===== config.mk =====
export PLATFORM = ihp-sg13g2
export DESIGN_NAME = hh_neuron_scheduler
export DESIGN_NICKNAME = d
export VERILOG_FILES = /design/src/rtl/hh_neuron_scheduler.sv
export SDC_FILE = /design/constraint.sdc
export NUM_CORES = 1
export LEC_CHECK = 0
export ABC_CLOCK_PERIOD_IN_PS = 1200
export CORE_MARGIN = 24
export CORE_UTILIZATION = 35
export DETAILED_ROUTE_END_ITERATION = 7
export DONT_BUFFER_PORTS = 1
export GPL_TIMING_DRIVEN = 0
export PLACE_DENSITY_LB_ADDON = 0.25
export SLEW_MARGIN = 15
export SYNTH_ARGS = -nofsm -noshare
export SYNTH_HDL_FRONTEND = slang
export SYNTH_SLANG_ARGS = --single-unit

===== constraint.sdc =====
create_clock -name clk -period 1.2 [get_ports clk]
set_input_delay 0.12 -clock clk [delete_from_list [all_inputs] [get_ports clk]]
set_output_delay 0.12 -clock clk [all_outputs]
set_load 0.02 [all_outputs]

===== src/rtl/hh_neuron_scheduler.sv =====
// -----------------------------------------------------------------------------
// hh_neuron_scheduler
//
// Shares one Hodgkin-Huxley integration datapath across NUM_NEURONS neuron
// slots. A free-running timestep counter (TICK_DIV clk cycles per step) raises
// a pending flag. Each pending step starts one sweep. A sweep issues one
// datapath update per slot in index order and collects the returned spike
// flags. If any slot spiked, the sweep ends by handing the spike vector to the
// STDP engine.
//
// Handshakes:
//   dp_start / dp_done : dp_start is a one-cycle pulse that launches the update
//                        of slot dp_idx. The datapath answers with a one-cycle
//                        dp_done carrying dp_spike. dp_done is sampled only
//                        while the scheduler waits for it.
//   stdp_req / stdp_ack: stdp_req is a level. stdp_spikes stays stable while
//                        stdp_req is high. The transfer completes on the first
//                        cycle in which stdp_ack is sampled high. stdp_ack is
//                        ignored while stdp_req is low.
//
// Optional feature, enabled by defining the macro SCHED_WATCHDOG_EN:
//   a watchdog bounds the WAIT and STDP states to WD_CYCLES cycles. On timeout
//   it sets the sticky wd_err and abandons the sweep. Without the macro,
//   wd_err is tied low and both states wait indefinitely.
//
// Ports:
//   clk          in   clock
//   rst_n        in   asynchronous reset, active HIGH (legacy name)
//   en           in   tick counter enable; a sweep in flight always completes
//   dp_start     out  one-cycle pulse: update slot dp_idx
//   dp_idx       out  slot being updated (holds its value between pulses)
//   dp_done      in   one-cycle pulse: update finished
//   dp_spike     in   spike flag, valid with dp_done
//   stdp_req     out  STDP request level
//   stdp_spikes  out  per-slot spike vector (holds after the request ends)
//   stdp_ack     in   STDP engine accepted the request
//   busy         out  high whenever the FSM is not in IDLE
//   overrun      out  sticky: a timestep tick was lost
//   step_count   out  completed sweeps, wraps from 0xFFFF to 0
//   wd_err       out  sticky watchdog timeout
//   dbg_state    out  current FSM state encoding (0 IDLE, 1 ISSUE, 2 WAIT, 3 STDP)
// -----------------------------------------------------------------------------
module hh_neuron_scheduler #(
    parameter int NUM_NEURONS = 2,
    parameter int IDX_W       = 1,
    parameter int TICK_DIV    = 500,
    parameter int WD_CYCLES   = 64
) (
    input  logic                   clk,
    input  logic                   rst_n,
    input  logic                   en,
    output logic                   dp_start,
    output logic [IDX_W-1:0]       dp_idx,
    input  logic                   dp_done,
    input  logic                   dp_spike,
    output logic                   stdp_req,
    output logic [NUM_NEURONS-1:0] stdp_spikes,
    input  logic                   stdp_ack,
    output logic                   busy,
    output logic                   overrun,
    output logic [15:0]            step_count,
    output logic                   wd_err,
    output logic [1:0]             dbg_state
);

    typedef enum logic [1:0] {
        S_IDLE  = 2'd0,
        S_ISSUE = 2'd1,
        S_WAIT  = 2'd2,
        S_STDP  = 2'd3
    } state_t;

    localparam int CNT_W = (TICK_DIV > 1) ? $clog2(TICK_DIV) : 1;
    localparam logic [CNT_W-1:0] TICK_LAST = CNT_W'(TICK_DIV - 1);
    localparam logic [IDX_W-1:0] IDX_LAST  = IDX_W'(NUM_NEURONS - 1);

    state_t                 state;
    logic [CNT_W-1:0]       tick_cnt;
    logic                   pending;
    logic [IDX_W-1:0]       idx;
    logic [NUM_NEURONS-1:0] spike_vec;
    logic [NUM_NEURONS-1:0] vec_upd;
    logic                   tick_wrap;
    logic                   consume;

`ifdef SCHED_WATCHDOG_EN
    localparam int WD_W = $clog2(WD_CYCLES + 1);
    localparam logic [WD_W-1:0] WD_LAST = WD_W'(WD_CYCLES - 1);
    logic [WD_W-1:0] wd_cnt;
`else
    assign wd_err = 1'b0;
`endif

    assign dbg_state = state;

    // The wrap cycle is the cycle in which the count sits at TICK_DIV-1.
    assign tick_wrap = en && (tick_cnt == TICK_LAST);
    // IDLE takes the pending step on the same edge it leaves for ISSUE.
    assign consume   = (state == S_IDLE) && pending;

    // Spike vector including the result arriving this cycle, so the decision
    // to enter STDP sees the final slot's spike.
    always_comb begin
        vec_upd      = spike_vec;
        vec_upd[idx] = dp_spike;
    end

    // -------------------------------------------------------------------------
    // Timestep counter and pending / overrun bookkeeping
    // -------------------------------------------------------------------------
    always_ff @(posedge clk or posedge rst_n) begin
        if (rst_n) begin
            tick_cnt <= '0;
            pending  <= 1'b0;
            overrun  <= 1'b0;
        end else begin
            if (en) begin
                tick_cnt <= tick_wrap ? '0 : tick_cnt + 1'b1;
            end
            if (tick_wrap) begin
                // A new step always wins over consumption in the same cycle.
                // The step is only lost if the previous one is still waiting.
                pending <= 1'b1;
                if (pending && !consume) begin
                    overrun <= 1'b1;
                end
            end else if (consume) begin
                pending <= 1'b0;
            end
        end
    end

    // -------------------------------------------------------------------------
    // Sweep FSM with registered outputs
    // -------------------------------------------------------------------------
    always_ff @(posedge clk or posedge rst_n) begin
        if (rst_n) begin
            state       <= S_IDLE;
            idx         <= '0;
            spike_vec   <= '0;
            dp_start    <= 1'b0;
            dp_idx      <= '0;
            stdp_req    <= 1'b0;
            stdp_spikes <= '0;
            busy        <= 1'b0;
            step_count  <= '0;
`ifdef SCHED_WATCHDOG_EN
            wd_cnt      <= '0;
            wd_err      <= 1'b0;
`endif
        end else begin
            case (state)
                S_IDLE: begin
                    if (pending) begin
                        idx       <= '0;
                        spike_vec <= '0;
                        dp_idx    <= '0;
                        dp_start  <= 1'b1;
                        busy      <= 1'b1;
                        state     <= S_ISSUE;
                    end
                end

                S_ISSUE: begin
                    dp_start <= 1'b0;
`ifdef SCHED_WATCHDOG_EN
                    wd_cnt   <= '0;
`endif
                    state    <= S_WAIT;
                end

                S_WAIT: begin
                    if (dp_done) begin
                        spike_vec <= vec_upd;
`ifdef SCHED_WATCHDOG_EN
                        wd_cnt    <= '0;
`endif
                        if (idx != IDX_LAST) begin
                            idx      <= idx + 1'b1;
                            dp_idx   <= idx + 1'b1;
                            dp_start <= 1'b1;
                            state    <= S_ISSUE;
                        end else if (|vec_upd) begin
                            stdp_req    <= 1'b1;
                            stdp_spikes <= vec_upd;
                            state       <= S_STDP;
                        end else begin
                            step_count <= step_count + 1'b1;
                            busy       <= 1'b0;
                            state      <= S_IDLE;
                        end
                    end
`ifdef SCHED_WATCHDOG_EN
                    else if (wd_cnt == WD_LAST) begin
                        // Datapath never answered: abandon the sweep uncounted.
                        wd_err <= 1'b1;
                        wd_cnt <= '0;
                        busy   <= 1'b0;
                        state  <= S_IDLE;
                    end else begin
                        wd_cnt <= wd_cnt + 1'b1;
                    end
`endif
                end

                S_STDP: begin
                    if (stdp_ack) begin
                        stdp_req   <= 1'b0;
                        step_count <= step_count + 1'b1;
                        busy       <= 1'b0;
`ifdef SCHED_WATCHDOG_EN
                        wd_cnt     <= '0;
`endif
                        state      <= S_IDLE;
                    end
`ifdef SCHED_WATCHDOG_EN
                    else if (wd_cnt == WD_LAST) begin
                        // STDP engine never accepted: drop the request uncounted.
                        wd_err   <= 1'b1;
                        stdp_req <= 1'b0;
                        wd_cnt   <= '0;
                        busy     <= 1'b0;
                        state    <= S_IDLE;
                    end else begin
                        wd_cnt <= wd_cnt + 1'b1;
                    end
`endif
                end

                default: begin
                    state <= S_IDLE;
                end
            endcase
        end
    end

endmodule


* Word-level counts from Yosys, hierarchy flattened
Index checks and enable logic that the tools add are counted.
** Operators by class
- Reduce and logical (&&, ||, !) cells :: 21
- $lt $le $gt $ge :: 2
- Multiplexer cells :: 40
- Equal/unequal tests :: 11
- $add $sub $neg :: 3
** Operator list (number)
- $mux W16 :: 4
- $pmux W16 S2 :: 1
- $mux W1 :: 18
- $add A16 B1 Y16 const B :: 1
- $mux W2 :: 7
- $ne A2 B2 Y1 const B :: 7
- $reduce_and A4 Y1 :: 3
- $reduce_and A5 Y1 :: 2
- $add A9 B1 Y9 const B :: 1
- $eq A9 B9 Y1 const B :: 1
- $mux W9 :: 1
- $pmux W2 S4 :: 1
- $pmux W1 S2 :: 3
- $pmux W1 S3 :: 2
- $reduce_and A3 Y1 :: 2
- $reduce_and A6 Y1 :: 1
- $reduce_bool A2 Y1 :: 3
- $reduce_bool A3 Y1 :: 2
- $eq A2 B2 Y1 const B :: 2
- $logic_and A1 B1 Y1 :: 4
- $pmux W2 S2 :: 1
- $bwmux W2 :: 1
- $eq A2 B1 Y1 const B :: 1
- $logic_not A2 Y1 :: 1
- other kinds (7) :: 7
** Storage, ports and cells
- Input port bits :: 6
- Output and inout port bits :: 26
- Flip-flop bits (word level) :: 38
- Logic and storage cells :: 89

* Depth between registers and ports, before layout
Gate-level depths: netlist of run 1.
- Depth after elaboration :: 10
- Depth in mapped cells :: 6

* Worst setup path before layout of run 1
No wires, ideal clock.
- Kind :: reg-to-reg
- Start :: register state[0] (netlist: dbg_state[0])
- End :: register step_count[8]
- Slack :: 0.022 ns
- Arrival time :: 1.053 ns
- Setup time :: 0.125 ns
- Period minus slack after synthesis :: 1.178 ns
- Cell stages (with the launch flop) :: 7
- Cell sequence :: dfrbpq_1 > buf_8 > nand2_1 > a21o_1 > or4_2 > nor3_2 > xor2_1
** On the way
- Word-level cells in the longest chain between the ends :: 3
- Elaborated cells on any way between the ends :: 9
** Ends and longest elaborated chain
- start, declared :: line 77 : state_t state;
- start signal, assigned :: line 138 : state <= S_IDLE;
- start signal, assigned :: line 160 : state <= S_ISSUE;
- start signal, assigned :: line 169 : state <= S_WAIT;
- $eq A2 B2 Y1 :: line 152 : case (state)
- $ne A2 B2 Y1 (no line) / $reduce_bool A2 Y1 (equally long branches)
- $reduce_and A5 Y1 (no line)
- end signal, assigned :: line 188 : step_count <= step_count + 1'b1;
- end signal, assigned :: line 209 : step_count <= step_count + 1'b1;
- end, declared :: line 61 : output logic [15:0] step_count,
Parallel ways exist; a longest one is shown, timed or not.
A chain may end at the register's enable or synchronous reset.

* Worst setup path after layout of run 1
- Start :: register idx
- End :: register step_count[8]
** On the way
- Word-level cells in the longest chain between the ends :: 8
- Elaborated cells on any way between the ends :: 10
** Ends and longest elaborated chain
- start, declared :: line 80 : logic [IDX_W-1:0] idx;
- start signal, assigned :: line 179 : idx <= idx + 1'b1;
- $lt A1 B2 Y1 (implied by the code) / $ge A1 B1 Y1 (equally long branches) :: line 105 : vec_upd[idx] = dp_spike;
- $logic_and A1 B1 Y1 (implied by the code) :: line 105
- $mux W1 (implied by the code) :: line 105
- $demux W1 S1 :: line 105
- $bwmux W2 :: line 105
- $reduce_or A2 Y1 :: line 183 : end else if (|vec_upd) begin
- $ne A2 B2 Y1 (no line)
- $reduce_and A5 Y1 (no line) (*)
Every way passes the cells marked *; elsewhere a longest branch is shown, timed or not.

==> results of run 1 <==
[routing by layer]
metal | part of all wire | up-vias
Metal1 | - | 787
Metal2 | 0.57 | 600
Metal3 | 0.42 | 13
Metal4 | 0.0091 | 0
Metal5 | 0 | -
[layout make-up]
| class | instances | share of cell area |
|---|---|---|
| buffer | 6 | 0.0153 |
| clock buffer | 9 | 0.0335 |
| clock inverter | 2 | 0.00279 |
| inverter | 17 | 0.0242 |
| multi-input combinational | 133 | 0.361 |
| sequential | 38 | 0.481 |
| tie | 1 | 0.00186 |
| timing repair buffer | 37 | 0.0805 |
[kinds of logic (layout without fill, tap and decap cells)]
kind of cell,count (synthesis),in the layout
buffers and inverters,24,71
multiplexers,4,4
XOR/XNOR,19,19
AO/OA/AOI/OAI,38,38
flip-flops,38,38
other,1,1
AND/OR/NAND/NOR,72,72
[how the worst max path moves through the flow]
| stage | slack (ps) | cells after the start | end |
|---|---|---|---|
| global placement | -130 | 5 | step_count[14]$_DFFE_PP0P_ |
| detailed placement | -320 | 7 | step_count[13]$_DFFE_PP0P_ |
| CTS | 4 | 7 | step_count[8]$_DFFE_PP0P_ |
| finish | 20 | 6 | step_count[8]$_DFFE_PP0P_ |
| floorplan | 20 | 6 | step_count[8]$_DFFE_PP0P_ |
| global route | -90 | 6 | step_count[14]$_DFFE_PP0P_ |
[metrics by stage]
stage	setup slack [ps]	setup TNS [ps]	hold slack (ps)	utilization	area, sq um
after floorplan	22.1	0	199	-	3440
after global placement	-127	-3640	205	0.369	3440
after detailed placement	-325	-3800	206	0.378	3530
after CTS	3.71	0	9.03	0.408	3810
after global routing	-89.6	-235	40.7	0.417	3900
final	22.1	0	55.5	0.417	3900
[cell usage after synthesis (2+ instances only)]
master,count,area [sq um]
sg13g2_dfrbpq_1,38,1860
sg13g2_nand2_1,21,152
sg13g2_inv_1,17,92.5
sg13g2_o21ai_1,16,145
sg13g2_nor2_1,14,102
sg13g2_a21oi_1,13,118
sg13g2_xnor2_1,13,189
sg13g2_nand3_1,8,72.6
sg13g2_nor3_1,6,54.4
sg13g2_xor2_1,6,87.1
sg13g2_a22oi_1,5,54.2
sg13g2_buf_1,5,36.3
sg13g2_a21o_1,4,50.8
sg13g2_and2_1,4,36.3
sg13g2_nand4_1,3,32.7
sg13g2_and3_1,2,25.4
sg13g2_and4_1,2,29.0
sg13g2_mux2_1,2,36.3
sg13g2_mux2_2,2,39.9
sg13g2_nand2b_1,2,18.1
sg13g2_nand3b_1,2,25.4
sg13g2_nor2b_1,2,18.1
[state kept, by name, indices dropped and copies added, names as in the netlist]
signal       flops
busy             1
dbg_state        2
dp_idx           1
dp_start         1
idx              1
overrun          1
pending          1
spike_vec        2
stdp_req         1
stdp_spikes      2
step_count      16
tick_cnt         9
[critical path, cell delays in order (launching register included)]
cell	delay (ps)
sg13g2_dfrbpq_2	200
sg13g2_buf_8	80
sg13g2_nand3b_1	110
sg13g2_a21o_1	160
sg13g2_or4_2	300
sg13g2_nor3_2	100
sg13g2_xor2_1	110
[repair_timing]
item                       4_1_cts  5_1_grt
hold endpoints to repair         2        1
pin swaps                        8       11
setup endpoints to repair       16       12
gates resized for setup         12       11
hold buffers                     1        1
setup buffers                   12       12
[power by group through the flow]
stage | logic, mW | clock network (mW) | registers, mW
finish | 0.969 | 0.573 | 2.51
CTS | 1.00 | 0.599 | 2.52
detailed placement | 0.912 | 0 | 2.53
global placement | 0.866 | 0 | 2.53
floorplan | 0.733 | 0 | 2.44
global route | 1.10 | 0.654 | 2.56
==> reports/summary.json, run 1 <==
{
  "worst_setup_path": {
    "worstReg2RegStart": "idx$_DFFE_PP0P_",
    "timing.critical_path.arrival_ps": 1280,
    "critical_path_end_type": "register",
    "timing_worst_setup_path_type": "register to register",
    "critical_path.startpoint": "idx$_DFFE_PP0P_",
    "worst_r2r_endpoint": "step_count[8]$_DFFE_PP0P_",
    "critical_path_required_ps": 1300,
    "ff2ff_setup_slack_ps": 20,
    "cp-start-kind": "register",
    "timing.critical_path.fanout_max": 8,
    "rr_worst_depth": 6
  },
  "synthesis": {
    "synth.ff_latch_count": 38,
    "synthesis.yosys.warnings": 1,
    "synth_cells": 196,
    "synth_comb_area_leader": "simple AND/OR/NAND/NOR gates",
    "syn_area_sq_um": 3440,
    "synth_nets": 202,
    "xor_xnor_portion_of_the_synthesized_cell_area": 0.0801,
    "yosys_most_used_dff": "sg13g2_dfrbpq_1",
    "post_synth_mux_area_share": 0.0221,
    "synth-simple-area-share": 0.191,
    "synth.avg_cell_area_sq_um": 17.6,
    "synth.distinct_cells": 31,
    "synth_seq_area_share": 0.541,
    "synth_compound_area_frac": 0.107
  },
  "clocking": {
    "clock_tree.buffer_depth": 2,
    "insertion_delay_ps": 230,
    "path_clk_slew_ps": 40,
    "tritoncts.num_buffers": 9,
    "cts_tree": "done",
    "clockRootBuffer": "sg13g2_buf_4",
    "clock-sinks": 38,
    "cts_max_level": 3
  },
  "route": {
    "initial_drt_markers": 54,
    "total_via_count_after_detailed_routing": 1400,
    "routedWlPerCell_um": 25.3,
    "vias_per_cell": 5.76,
    "drt-pass1-iter-count": 4,
    "route.final.wire_length_mm": 6.14,
    "wl_on_metal2_mm": 3.52,
    "drc": 0,
    "wl_metal3_mm": 2.57,
    "ant_nets": 0,
    "metal4RoutedLength_um": 56
  },
  "power": {
    "net_switching_fraction_of_the_power": 0.274,
    "power-per-cell-area_nw_per_um2": 1040,
    "p_int_mw": 2.94,
    "comb_power_share": 0.239,
    "max-vdd-ir-drop_mv": 7.11,
    "clock_power_share": 0.142,
    "power_leakage_nw": 354,
    "p_seq_frac": 0.619,
    "total_switching_power_mw": 1.11,
    "total_power_mw": 4.05
  },
  "cells_and_area": {
    "nFillCells": 592,
    "nets": 249,
    "drive_gt1_frac": 0.152,
    "register_area_sq_um": 1880,
    "antenna-diode-count": 0,
    "post_layout_cell_count": 243,
    "mostFrequentLayoutCells": "36 x sg13g2_buf_1, 30 x sg13g2_dfrbpq_1, 20 x sg13g2_nand2_1, 18 x sg13g2_inv_1, 16 x sg13g2_o21ai_1",
    "areaGrowthSynthToFinish_pct": 13.3,
    "most_common_cell_after_layout_fill_and_taps_aside": "sg13g2_buf_1",
    "multi_input_comb_area_sq_um": 1410
  },
  "sta": {
    "max_freq_ghz": 0.849,
    "hold_violations": 0,
    "layout_worst_path_cycle_share": 0.982,
    "drv_slew": 0,
    "grt_setup_unrepaired": "yes",
    "pins_over_their_fanout_limit": 0,
    "final_critical_delay_including_setup_and_external_delays_ps": 1180,
    "tightest_slew_ps": 242,
    "final-setup-viol-count": 0,
    "max_slew_margin": 0.904,
    "skew_ps": 5.33
  },
  "die": {
    "start_util": 0.369,
    "rows": 25,
    "fp.dieW_um": 147,
    "tap_cells": 0,
    "design.die.area_sq_um": 21700,
    "placeableCoreArea_sq_um": 9340,
    "boundaryPins": 32,
    "die-height_um": 147
  },
  "grt": {
    "antenna_violations_before_repair": 0,
    "grt.metal4_usage": 0,
    "grt_resource_usage_total": 0.0409,
    "gr-usage-metal2": 0.103,
    "wire_length_of_the_first_global_routing_pass_mm": 9.60,
    "vias_in_the_first_global_route": 1477,
    "groute.layer.metal3.usage": 0.0653,
    "grt_max_degree": 9,
    "globalRoute.busiestLayer": "Metal2",
    "gr-total-overflow": 0
  },
  "min_path": {
    "holdPathStages": 2,
    "holdPathEnd": "dbg_state[0]$_DFFE_PP0P_",
    "hold_path.class": "input port to register",
    "hold_path.startpoint": "dp_done"
  },
  "place": {
    "dp.cells": 208,
    "buffer_ports.inserted": 0,
    "place.detailed.hpwl_mm": 4.41,
    "gp_congestion": 0.482
  },
  "outcome": {
    "status": "complete, no violations"
  },
  "job": {
    "maxCapViolCount": 0
  }
}
No activity file was read; power rests on OpenSTA's default activity.
==> run 2: changes to the inputs <==
--- a/config.mk
+++ b/config.mk
@@ -7,7 +7,8 @@
 export LEC_CHECK = 0
 export ABC_CLOCK_PERIOD_IN_PS = 1200
 export CORE_MARGIN = 24
-export CORE_UTILIZATION = 35
+export CORE_UTILIZATION = 50
+export CTS_BUF_LIST = sg13g2_buf_2
 export DETAILED_ROUTE_END_ITERATION = 7
 export DONT_BUFFER_PORTS = 1
 export GPL_TIMING_DRIVEN = 0
==> reports/summary.json, run 2 (synthesized netlist as in run 1, its figures left out) <==
{
  "outcome": {
    "status": {"value": "complete, but fails checks", "change": "was complete, no violations"},
    "violations_in_the_final_reports": "negative setup slack"
  },
  "clocking": {
    "tritoncts.num_buffers": {"value": 9, "change": "unchanged"},
    "cts_max_level": {"value": 3, "change": "unchanged"},
    "clock_tree.buffer_depth": {"value": 2, "change": "unchanged"},
    "path_clk_slew": {"value": 60, "unit": "ps", "change": "was 40 ps"},
    "clock-sinks": {"value": 38, "change": "unchanged"},
    "insertion_delay": {"value": 250, "unit": "ps", "change": "was 230 ps"},
    "cts_tree": {"value": "done", "change": "unchanged"},
    "clockRootBuffer": {"value": "sg13g2_buf_2", "change": "was sg13g2_buf_4"}
  },
  "place": {
    "buffer_ports.inserted": {"value": 0, "change": "unchanged"},
    "place.detailed.hpwl": {"value": 4.51, "unit": "mm", "change": "was 4.41 mm"},
    "gp_congestion": {"value": 0.509, "change": "was 0.482"},
    "pre_cts_slack": {"value": -329, "unit": "ps", "change": "was -325 ps"}
  },
  "worst_setup_path": {
    "worst_path_max_delay_cell": {"value": "sg13g2_dfrbpq_2", "change": "was sg13g2_or4_2"},
    "timing.critical_path.arrival": {"value": 1330, "unit": "ps", "change": "was 1280 ps"},
    "critical_path_end_type": {"value": "register", "change": "unchanged"},
    "cp-start-kind": {"value": "register", "change": "unchanged"},
    "worstPathCellList": {"value": "buf_8, buf_16, nand2_2, a21o_2, buf_1, nor2_2, buf_2, and3_1, xor2_1", "change": "was buf_8, nand3b_1, a21o_1, or4_2, nor3_2, xor2_1"},
    "critical_path_required": {"value": 1320, "unit": "ps", "change": "was 1300 ps"},
    "worst-path-buf-inv": {"value": 4, "change": "was 1"},
    "timing_worst_setup_path_type": {"value": "register to register", "change": "unchanged"},
    "timing.critical_path.fanout_max": {"value": 4, "change": "was 8"},
    "crit_path_max_incr_delay": {"value": 240, "unit": "ps", "change": "was 300 ps"},
    "path_delay_family": {"value": "buffers and inverters", "change": "was simple AND/OR/NAND/NOR gates"}
  },
  "route": {
    "wl_metal3": {"value": 2.65, "unit": "mm", "change": "was 2.57 mm"},
    "metal4RoutedLength": {"value": 220, "unit": "um", "change": "was 56 um"},
    "drc": {"value": 0, "change": "unchanged"},
    "route.final.wire_length": {"value": 6.15, "unit": "mm", "change": "was 6.14 mm"},
    "ant_nets": {"value": 0, "change": "unchanged"},
    "routedWlPerCell": {"value": 25.1, "unit": "um", "change": "was 25.3 um"},
    "vias_per_cell": {"value": 6.21, "change": "was 5.76"},
    "initial_drt_markers": {"value": 121, "change": "was 54"},
    "drt-pass1-iter-count": {"value": 4, "change": "unchanged"},
    "wl_on_metal2": {"value": 3.27, "unit": "mm", "change": "was 3.52 mm"},
    "total_via_count_after_detailed_routing": {"value": 1522, "change": "was 1400"}
  },
  "sta": {
    "finalHoldWorstSlack": {"value": 29.1, "unit": "ps", "change": "was 55.5 ps"},
    "tightest_slew": {"value": 233, "unit": "ps", "change": "was 242 ps"},
    "final-setup-viol-count": {"value": 4, "change": "was 0"},
    "hold_violations": {"value": 0, "change": "unchanged"},
    "post-route-worst-setup-slack": {"value": -13.9, "unit": "ps", "change": "was 22.1 ps"},
    "grt_setup_unrepaired": {"value": "yes", "change": "unchanged"},
    "layout_worst_path_cycle_share": {"value": 1.01, "change": "was 0.982"},
    "pins_over_their_fanout_limit": {"value": 0, "change": "unchanged"},
    "final_critical_delay_including_setup_and_external_delays": {"value": 1210, "unit": "ps", "change": "was 1180 ps"},
    "tns": {"value": -26.5, "unit": "ps", "change": "was 0 ps"},
    "skew": {"value": 9.74, "unit": "ps", "change": "was 5.33 ps"},
    "max_freq": {"value": 0.824, "unit": "GHz", "change": "was 0.849 GHz"},
    "drv_slew": {"value": 0, "change": "unchanged"},
    "max_slew_margin": {"value": 0.907, "change": "was 0.904"}
  },
  "min_path": {
    "hold_path.class": {"value": "input port to register", "change": "unchanged"}
  },
  "grt": {
    "wire_length_of_the_first_global_routing_pass": {"value": 9.79, "unit": "mm", "change": "was 9.60 mm"},
    "antenna_violations_before_repair": {"value": 0, "change": "unchanged"},
    "grt_max_degree": {"value": 9, "change": "unchanged"},
    "gr-total-overflow": {"value": 0, "change": "unchanged"},
    "grt_resource_usage_total": {"value": 0.0507, "change": "was 0.0409"},
    "vias_in_the_first_global_route": {"value": 1515, "change": "was 1477"}
  },
  "cells_and_area": {
    "top_register": {"value": "step_count", "change": "unchanged"},
    "register_area": {"value": 1880, "unit": "sq um", "change": "about the same"},
    "most_common_cell_after_layout_fill_and_taps_aside": {"value": "sg13g2_buf_1", "change": "unchanged"},
    "nFillCells": {"value": 345, "change": "was 592"},
    "largest_regs": {"value": "step_count (16), tick_cnt (9)", "change": "unchanged"},
    "mostFrequentLayoutCells": {"value": "36 x sg13g2_buf_1, 29 x sg13g2_dfrbpq_1, 19 x sg13g2_nand2_1, 18 x sg13g2_inv_1, 16 x sg13g2_o21ai_1", "change": "was 36 x sg13g2_buf_1, 30 x sg13g2_dfrbpq_1, 20 x sg13g2_nand2_1, 18 x sg13g2_inv_1, 16 x sg13g2_o21ai_1"},
    "layout.core_utilization": {"value": 0.596, "change": "was 0.417"},
    "largest_register_ffs": {"value": 16, "change": "unchanged"},
    "drive_gt1_frac": {"value": 0.171, "change": "was 0.152"},
    "areaGrowthSynthToFinish": {"value": 13.5, "unit": "%", "change": "was 13.3%"},
    "antenna-diode-count": {"value": 0, "change": "unchanged"},
    "multi_input_comb_area": {"value": 1410, "unit": "sq um", "change": "about the same"},
    "nets": {"value": 251, "change": "was 249"}
  },
  "die": {
    "start_util": {"value": 0.525, "change": "was 0.369"},
    "design.die.area": {"value": 17200, "unit": "sq um", "change": "was 21700 sq um"},
    "rows": {"value": 21, "change": "was 25"},
    "tap_cells": {"value": 0, "change": "unchanged"},
    "die-height": {"value": 131, "unit": "um", "change": "was 147 um"},
    "placeableCoreArea": {"value": 6550, "unit": "sq um", "change": "was 9340 sq um"},
    "boundaryPins": {"value": 32, "change": "unchanged"},
    "fp.dieW": {"value": 131, "unit": "um", "change": "was 147 um"}
  },
  "power": {
    "total_power": {"value": 3.98, "unit": "mW", "change": "was 4.05 mW"},
    "power_leakage": {"value": 185, "unit": "nW", "change": "was 354 nW"},
    "max-vdd-ir-drop": {"value": 4.76, "unit": "mV", "change": "was 7.11 mV"},
    "power-per-cell-area": {"value": 1020, "unit": "nW/um^2", "change": "was 1040 nW/um^2"}
  },
  "job": {
    "maxCapViolCount": {"value": 0, "change": "unchanged"}
  }
}
run 2: metal layers:
metal	up-vias	share of wire	track usage
Metal3	51	0.43	0.0783
Metal1	786	-	-
Metal2	683	0.53	0.128
Metal5	-	0.00081	0
Metal4	2	0.036	0.00212
run 2: worst paths after layout:
check	startpoint	endpoint	slack, ps	cells past startpoint
max	dbg_state[0]$_DFFE_PP0P_	step_count[15]$_DFFE_PP0P_	-10	9
max in group asynchronous	rst_n	spike_vec[0]$_DFFE_PP0P_	470	4
min reg2reg	tick_cnt[1]$_DFFE_PP0P_	tick_cnt[1]$_DFFE_PP0P_	300	1
max reg2reg	dbg_state[0]$_DFFE_PP0P_	step_count[15]$_DFFE_PP0P_	-10	9
min in group asynchronous	rst_n	step_count[15]$_DFFE_PP0P_	170	2
min	dp_done	dbg_state[0]$_DFFE_PP0P_	30	2
run 2: power by group:
part           switching (mW)  internal, mW  total (mW)
Clock                   0.262         0.152       0.414
Combinational           0.543         0.533        1.08
Sequential              0.310          2.18        2.49
Total                    1.12          2.87        3.98
run 2: per-stage QoR:
stage	instances	instance area, sq um
after floorplan	196	3440
after global placement	196	3440
after detailed placement	208	3530
after CTS	238	3820
after global routing	245	3910
final	245	3910
run 2: repair_timing:
action | 4_1_cts | 5_1_grt
resized for setup | 14 | 14
endpoints found under the hold margin | 3 | 0
setup buffers | 18 | 9
setup endpoints to repair | 17 | 16
hold buffers | 2 | 0
pin swaps | 9 | 9
gates cloned | 0 | 0
run 2: final cells by class:
cell class              count  area share
flip-flops and latches     38       0.481
multi-input cells         133       0.362
repair buffers             39      0.0929
inverters                  17      0.0241
clock buffers               9      0.0209
plain buffers               6      0.0153
clock inverters             2     0.00279
tie cells                   1     0.00186
run 2: worst register-to-register path, stage by stage, from the launching register on:
cell and delay (ps):
sg13g2_dfrbpq_2 240, sg13g2_buf_8 100, sg13g2_buf_16 60, sg13g2_nand2_2 50
sg13g2_a21o_2 150, sg13g2_buf_1 80, sg13g2_nor2_2 80, sg13g2_buf_2 110
sg13g2_and3_1 120, sg13g2_xor2_1 90
==> run 3: changes to the inputs <==
--- a/config.mk
+++ b/config.mk
@@ -5,10 +5,11 @@
 export SDC_FILE = /design/constraint.sdc
 export NUM_CORES = 1
 export LEC_CHECK = 0
+export ABC_AREA = 1
 export ABC_CLOCK_PERIOD_IN_PS = 1200
 export CORE_MARGIN = 24
 export CORE_UTILIZATION = 50
-export CTS_BUF_LIST = sg13g2_buf_2
+export CTS_BUF_LIST = sg13g2_buf_8 sg13g2_buf_16
 export DETAILED_ROUTE_END_ITERATION = 7
 export DONT_BUFFER_PORTS = 1
 export GPL_TIMING_DRIVEN = 0
==> reports/summary.json, run 3 <==
{
  "sta": {
    "grt_setup_unrepaired": {"value": "yes", "change": "unchanged"},
    "max_freq": {"value": 0.818, "unit": "GHz", "change": "was 0.824 GHz"},
    "tns": {"value": -49.6, "unit": "ps", "change": "was -26.5 ps"},
    "finalHoldWorstSlack": {"value": 75.1, "unit": "ps", "change": "was 29.1 ps"},
    "pins_over_their_fanout_limit": {"value": 0, "change": "unchanged"},
    "tightest_slew": {"value": 245, "unit": "ps", "change": "was 233 ps"},
    "hold_violations": {"value": 0, "change": "unchanged"},
    "layout_worst_path_cycle_share": {"value": 1.02, "change": "was 1.01"},
    "drv_slew": {"value": 0, "change": "unchanged"},
    "final_critical_delay_including_setup_and_external_delays": {"value": 1220, "unit": "ps", "change": "was 1210 ps"},
    "final-setup-viol-count": {"value": 3, "change": "was 4"},
    "max_slew_margin": {"value": 0.902, "change": "was 0.907"},
    "skew": {"value": 3.91, "unit": "ps", "change": "was 9.74 ps"},
    "post-route-worst-setup-slack": {"value": -22.1, "unit": "ps", "change": "was -13.9 ps"}
  },
  "cells_and_area": {
    "top_register": {"value": "step_count", "change": "unchanged"},
    "areaGrowthSynthToFinish": {"value": 17.5, "unit": "%", "change": "was 13.5%"},
    "largest_regs": {"value": "step_count (16), tick_cnt (9)", "change": "unchanged"},
    "nets": {"value": 252, "change": "was 251"},
    "drive_gt1_frac": {"value": 0.195, "change": "was 0.171"},
    "mostFrequentLayoutCells": {"value": "37 x sg13g2_inv_1, 30 x sg13g2_buf_1, 29 x sg13g2_dfrbpq_1, 19 x sg13g2_nand2_1, 17 x sg13g2_o21ai_1", "change": "was 36 x sg13g2_buf_1, 29 x sg13g2_dfrbpq_1, 19 x sg13g2_nand2_1, 18 x sg13g2_inv_1, 16 x sg13g2_o21ai_1"},
    "antenna-diode-count": {"value": 0, "change": "unchanged"},
    "largest_register_ffs": {"value": 16, "change": "unchanged"},
    "most_common_cell_after_layout_fill_and_taps_aside": {"value": "sg13g2_inv_1", "change": "was sg13g2_buf_1"}
  },
  "grt": {
    "grt_max_degree": {"value": 9, "change": "unchanged"},
    "vias_in_the_first_global_route": {"value": 1418, "change": "was 1515"},
    "wire_length_of_the_first_global_routing_pass": {"value": 8.95, "unit": "mm", "change": "was 9.79 mm"},
    "grt_resource_usage_total": {"value": 0.0462, "change": "was 0.0507"},
    "gr-total-overflow": {"value": 0, "change": "unchanged"},
    "antenna_violations_before_repair": {"value": 0, "change": "unchanged"}
  },
  "power": {
    "max-vdd-ir-drop": {"value": 13.5, "unit": "mV", "change": "was 4.76 mV"},
    "comb_power_share": {"value": 0.236, "change": "was 0.270"},
    "clock_power_share": {"value": 0.198, "change": "was 0.104"},
    "total_switching_power": {"value": 1.30, "unit": "mW", "change": "was 1.12 mW"},
    "p_int": {"value": 3.33, "unit": "mW", "change": "was 2.87 mW"},
    "power-per-cell-area": {"value": 1180, "unit": "nW/um^2", "change": "was 1020 nW/um^2"},
    "net_switching_fraction_of_the_power": {"value": 0.280, "change": "about the same"},
    "p_seq_frac": {"value": 0.566, "change": "was 0.626"},
    "power_leakage": {"value": 163, "unit": "nW", "change": "was 185 nW"}
  },
  "route": {
    "routedWlPerCell": {"value": 22.9, "unit": "um", "change": "was 25.1 um"},
    "initial_drt_markers": {"value": 84, "change": "was 121"},
    "route.final.wire_length": {"value": 5.74, "unit": "mm", "change": "was 6.15 mm"},
    "drt-pass1-iter-count": {"value": 4, "change": "unchanged"},
    "wl_metal3": {"value": 2.46, "unit": "mm", "change": "was 2.65 mm"},
    "vias_per_cell": {"value": 5.74, "change": "was 6.21"},
    "routed.top_layer": {"value": "Metal4", "change": "was Metal5"},
    "drc": {"value": 0, "change": "unchanged"},
    "total_via_count_after_detailed_routing": {"value": 1440, "change": "was 1522"},
    "metal4RoutedLength": {"value": 86, "unit": "um", "change": "was 220 um"},
    "wl_on_metal2": {"value": 3.20, "unit": "mm", "change": "was 3.27 mm"},
    "ant_nets": {"value": 0, "change": "unchanged"}
  },
  "synthesis": {
    "synth.distinct_cells": {"value": 28, "change": "was 31"},
    "synth_nets": {"value": 209, "change": "was 202"},
    "synth_cells": {"value": 203, "change": "was 196"},
    "synth.ff_latch_count": {"value": 38, "change": "unchanged"},
    "synth_seq_area_share": {"value": 0.557, "change": "was 0.541"},
    "synth_top_area_share": {"value": 0.557, "change": "was 0.541"},
    "synth.avg_cell_area": {"value": 16.5, "unit": "sq um", "change": "was 17.6 sq um"},
    "synthesis.yosys.warnings": {"value": 1, "change": "unchanged"},
    "syn_area": {"value": 3340, "unit": "sq um", "change": "was 3440 sq um"},
    "synth_commonest_cells": {"value": "38 x sg13g2_dfrbpq_1, 33 x sg13g2_inv_1, 23 x sg13g2_nand2_1", "change": "was 38 x sg13g2_dfrbpq_1, 21 x sg13g2_nand2_1, 17 x sg13g2_inv_1"},
    "synth_top_cell_by_area": {"value": "sg13g2_dfrbpq_1", "change": "unchanged"},
    "yosys_most_used_dff": {"value": "sg13g2_dfrbpq_1", "change": "unchanged"},
    "post_synth_main_area_contributors": {"value": "sg13g2_dfrbpq_1 56%, sg13g2_inv_1 5.4%, sg13g2_nand2_1 5.0%", "change": "was sg13g2_dfrbpq_1 54%, sg13g2_xnor2_1 5.5%, sg13g2_nand2_1 4.4%"},
    "yosysMostFrequentCell": {"value": "sg13g2_dfrbpq_1", "change": "unchanged"}
  },
  "job": {
    "maxCapViolCount": {"value": 0, "change": "unchanged"}
  },
  "die": {
    "start_util": {"value": 0.541, "change": "was 0.525"},
    "tap_cells": {"value": 0, "change": "unchanged"},
    "placeableCoreArea": {"value": 6170, "unit": "sq um", "change": "was 6550 sq um"},
    "rows": {"value": 20, "change": "was 21"},
    "die-height": {"value": 130, "unit": "um", "change": "was 131 um"},
    "fp.dieW": {"value": 130, "unit": "um", "change": "was 131 um"},
    "boundaryPins": {"value": 32, "change": "unchanged"},
    "design.die.area": {"value": 16800, "unit": "sq um", "change": "was 17200 sq um"}
  },
  "clocking": {
    "insertion_delay": {"value": 170, "unit": "ps", "change": "was 250 ps"},
    "cts_tree": {"value": "done", "change": "unchanged"},
    "path_clk_slew": {"value": 30, "unit": "ps", "change": "was 60 ps"},
    "clock_tree.buffer_depth": {"value": 2, "change": "unchanged"},
    "tritoncts.num_buffers": {"value": 9, "change": "unchanged"},
    "cts_max_level": {"value": 3, "change": "unchanged"},
    "clock-sinks": {"value": 38, "change": "unchanged"},
    "clockRootBuffer": {"value": "sg13g2_buf_8", "change": "was sg13g2_buf_2"}
  },
  "outcome": {
    "violations_in_the_final_reports": {"value": "negative setup slack", "change": "unchanged"},
    "status": {"value": "complete, but fails checks", "change": "unchanged"}
  },
  "worst_setup_path": {
    "critical_path_required": {"value": 1250, "unit": "ps", "change": "was 1320 ps"},
    "path_delay_family": {"value": "simple AND/OR/NAND/NOR gates", "change": "was buffers and inverters"},
    "worst-path-buf-inv": {"value": 2, "change": "was 4"},
    "timing.critical_path.arrival": {"value": 1280, "unit": "ps", "change": "was 1330 ps"},
    "worst_path_max_delay_cell": {"value": "sg13g2_dfrbpq_2", "change": "unchanged"},
    "cp-start-kind": {"value": "register", "change": "unchanged"},
    "timing.critical_path.fanout_max": {"value": 7, "change": "was 4"},
    "timing_worst_setup_path_type": {"value": "register to register", "change": "unchanged"},
    "critical_path_end_type": {"value": "register", "change": "unchanged"},
    "crit_path_max_incr_delay": {"value": 250, "unit": "ps", "change": "was 240 ps"},
    "worstPathCellList": {"value": "nor2_2, nand2b_2, nand2_2, nor2_2, inv_4, nor2_2, buf_8, nand3_1, nor3_2, nand2_1, nand2_1, nand2_1", "change": "was buf_8, buf_16, nand2_2, a21o_2, buf_1, nor2_2, buf_2, and3_1, xor2_1"}
  },
  "min_path": {
    "hold_path.class": {"value": "input port to register", "change": "unchanged"}
  },
  "place": {
    "place.detailed.hpwl": {"value": 4.14, "unit": "mm", "change": "was 4.51 mm"},
    "buffer_ports.inserted": {"value": 0, "change": "unchanged"},
    "gp_congestion": {"value": 0.496, "change": "was 0.509"}
  }
}
run 3: cell count changes after synthesis, sizes merged, moves of 4 or more:
cell | before | now
nand2 | 21 | 25
buf | 7 | 2
a21oi | 13 | 9
nor2 | 14 | 20
and2 | 4 | 0
inv | 17 | 36
run 3: cells by family (layout without fill, tap and decap cells):
kind of cell / count (synthesis) / count (layout) / synth area share
simple gates: 79 / 79 / 0.212
other cells: 1 / 1 / 0.00217
mux: 3 / 3 / 0.0168
flops: 38 / 38 / 0.557
compound gates: 30 / 30 / 0.0853
buf+inv: 38 / 86 / 0.0657
xor+xnor: 14 / 14 / 0.0608
run 3: cell type report:
cell class,instances,area [sq um]
Multi-Input combinational cell,126,1300
Clock inverter,7,38.1
Clock buffer,9,212
Inverter,36,210
Tie cell,1,7.26
Fill cell,314,2240
Timing Repair Buffer,32,269
Buffer,2,14.5
Sequential cell,38,1880
run 3: through the flow:
stage	total power [mW]	util	worst slack, ps	instance area [sq um]	cells
5_1_grt	4.87	0.636	-126	3930	251
4_1_cts	4.51	0.623	-68.3	3840	248
3_5_place_dp	3.44	0.551	-233	3400	211
2_1_floorplan	3.20	-	39.1	3340	203
3_3_place_gp	3.38	0.542	-118	3340	203
6_report	4.63	0.636	-22.1	3930	251
run 3: final timing paths:
check	depth (start not counted)	slack, ps	end	startpoint
max	12	-20	step_count[14]$_DFFE_PP0P_	dbg_state[0]$_DFFE_PP0P_
min	2	80	stdp_req$_DFFE_PP0P_	dp_done
max reg2reg	12	-20	step_count[14]$_DFFE_PP0P_	dbg_state[0]$_DFFE_PP0P_
min reg2reg	1	290	tick_cnt[0]$_DFFE_PP0P_	tick_cnt[0]$_DFFE_PP0P_
max in group asynchronous	3	510	step_count[13]$_DFFE_PP0P_	rst_n
min in group asynchronous	1	140	tick_cnt[4]$_DFFE_PP0P_	rst_n
run 3: power groups by stage:
stage	Combinational, mW	Clock, mW	Sequential (mW)
floorplan	0.672	0	2.53
global placement	0.773	0	2.60
detailed placement	0.828	0	2.61
CTS	0.949	0.939	2.62
global route	1.22	0.988	2.66
finish	1.09	0.916	2.62
run 3: timing repair:
action | CTS | global route
setup endpoints to repair | 7 | 23
cloned | 0 | 0
hold buffers | 0 | 0
endpoints found under the hold margin | 0 | 0
setup buffers | 21 | 7
pin swaps | 6 | 12
resized for setup | 12 | 15
run 3: per-layer routing:
| metal | up-vias | track usage |
|---|---|---|
| Metal4 | 0 | 0 |
| Metal3 | 26 | 0.0721 |
| Metal5 | - | 0 |
| Metal2 | 643 | 0.118 |
| Metal1 | 771 | - |
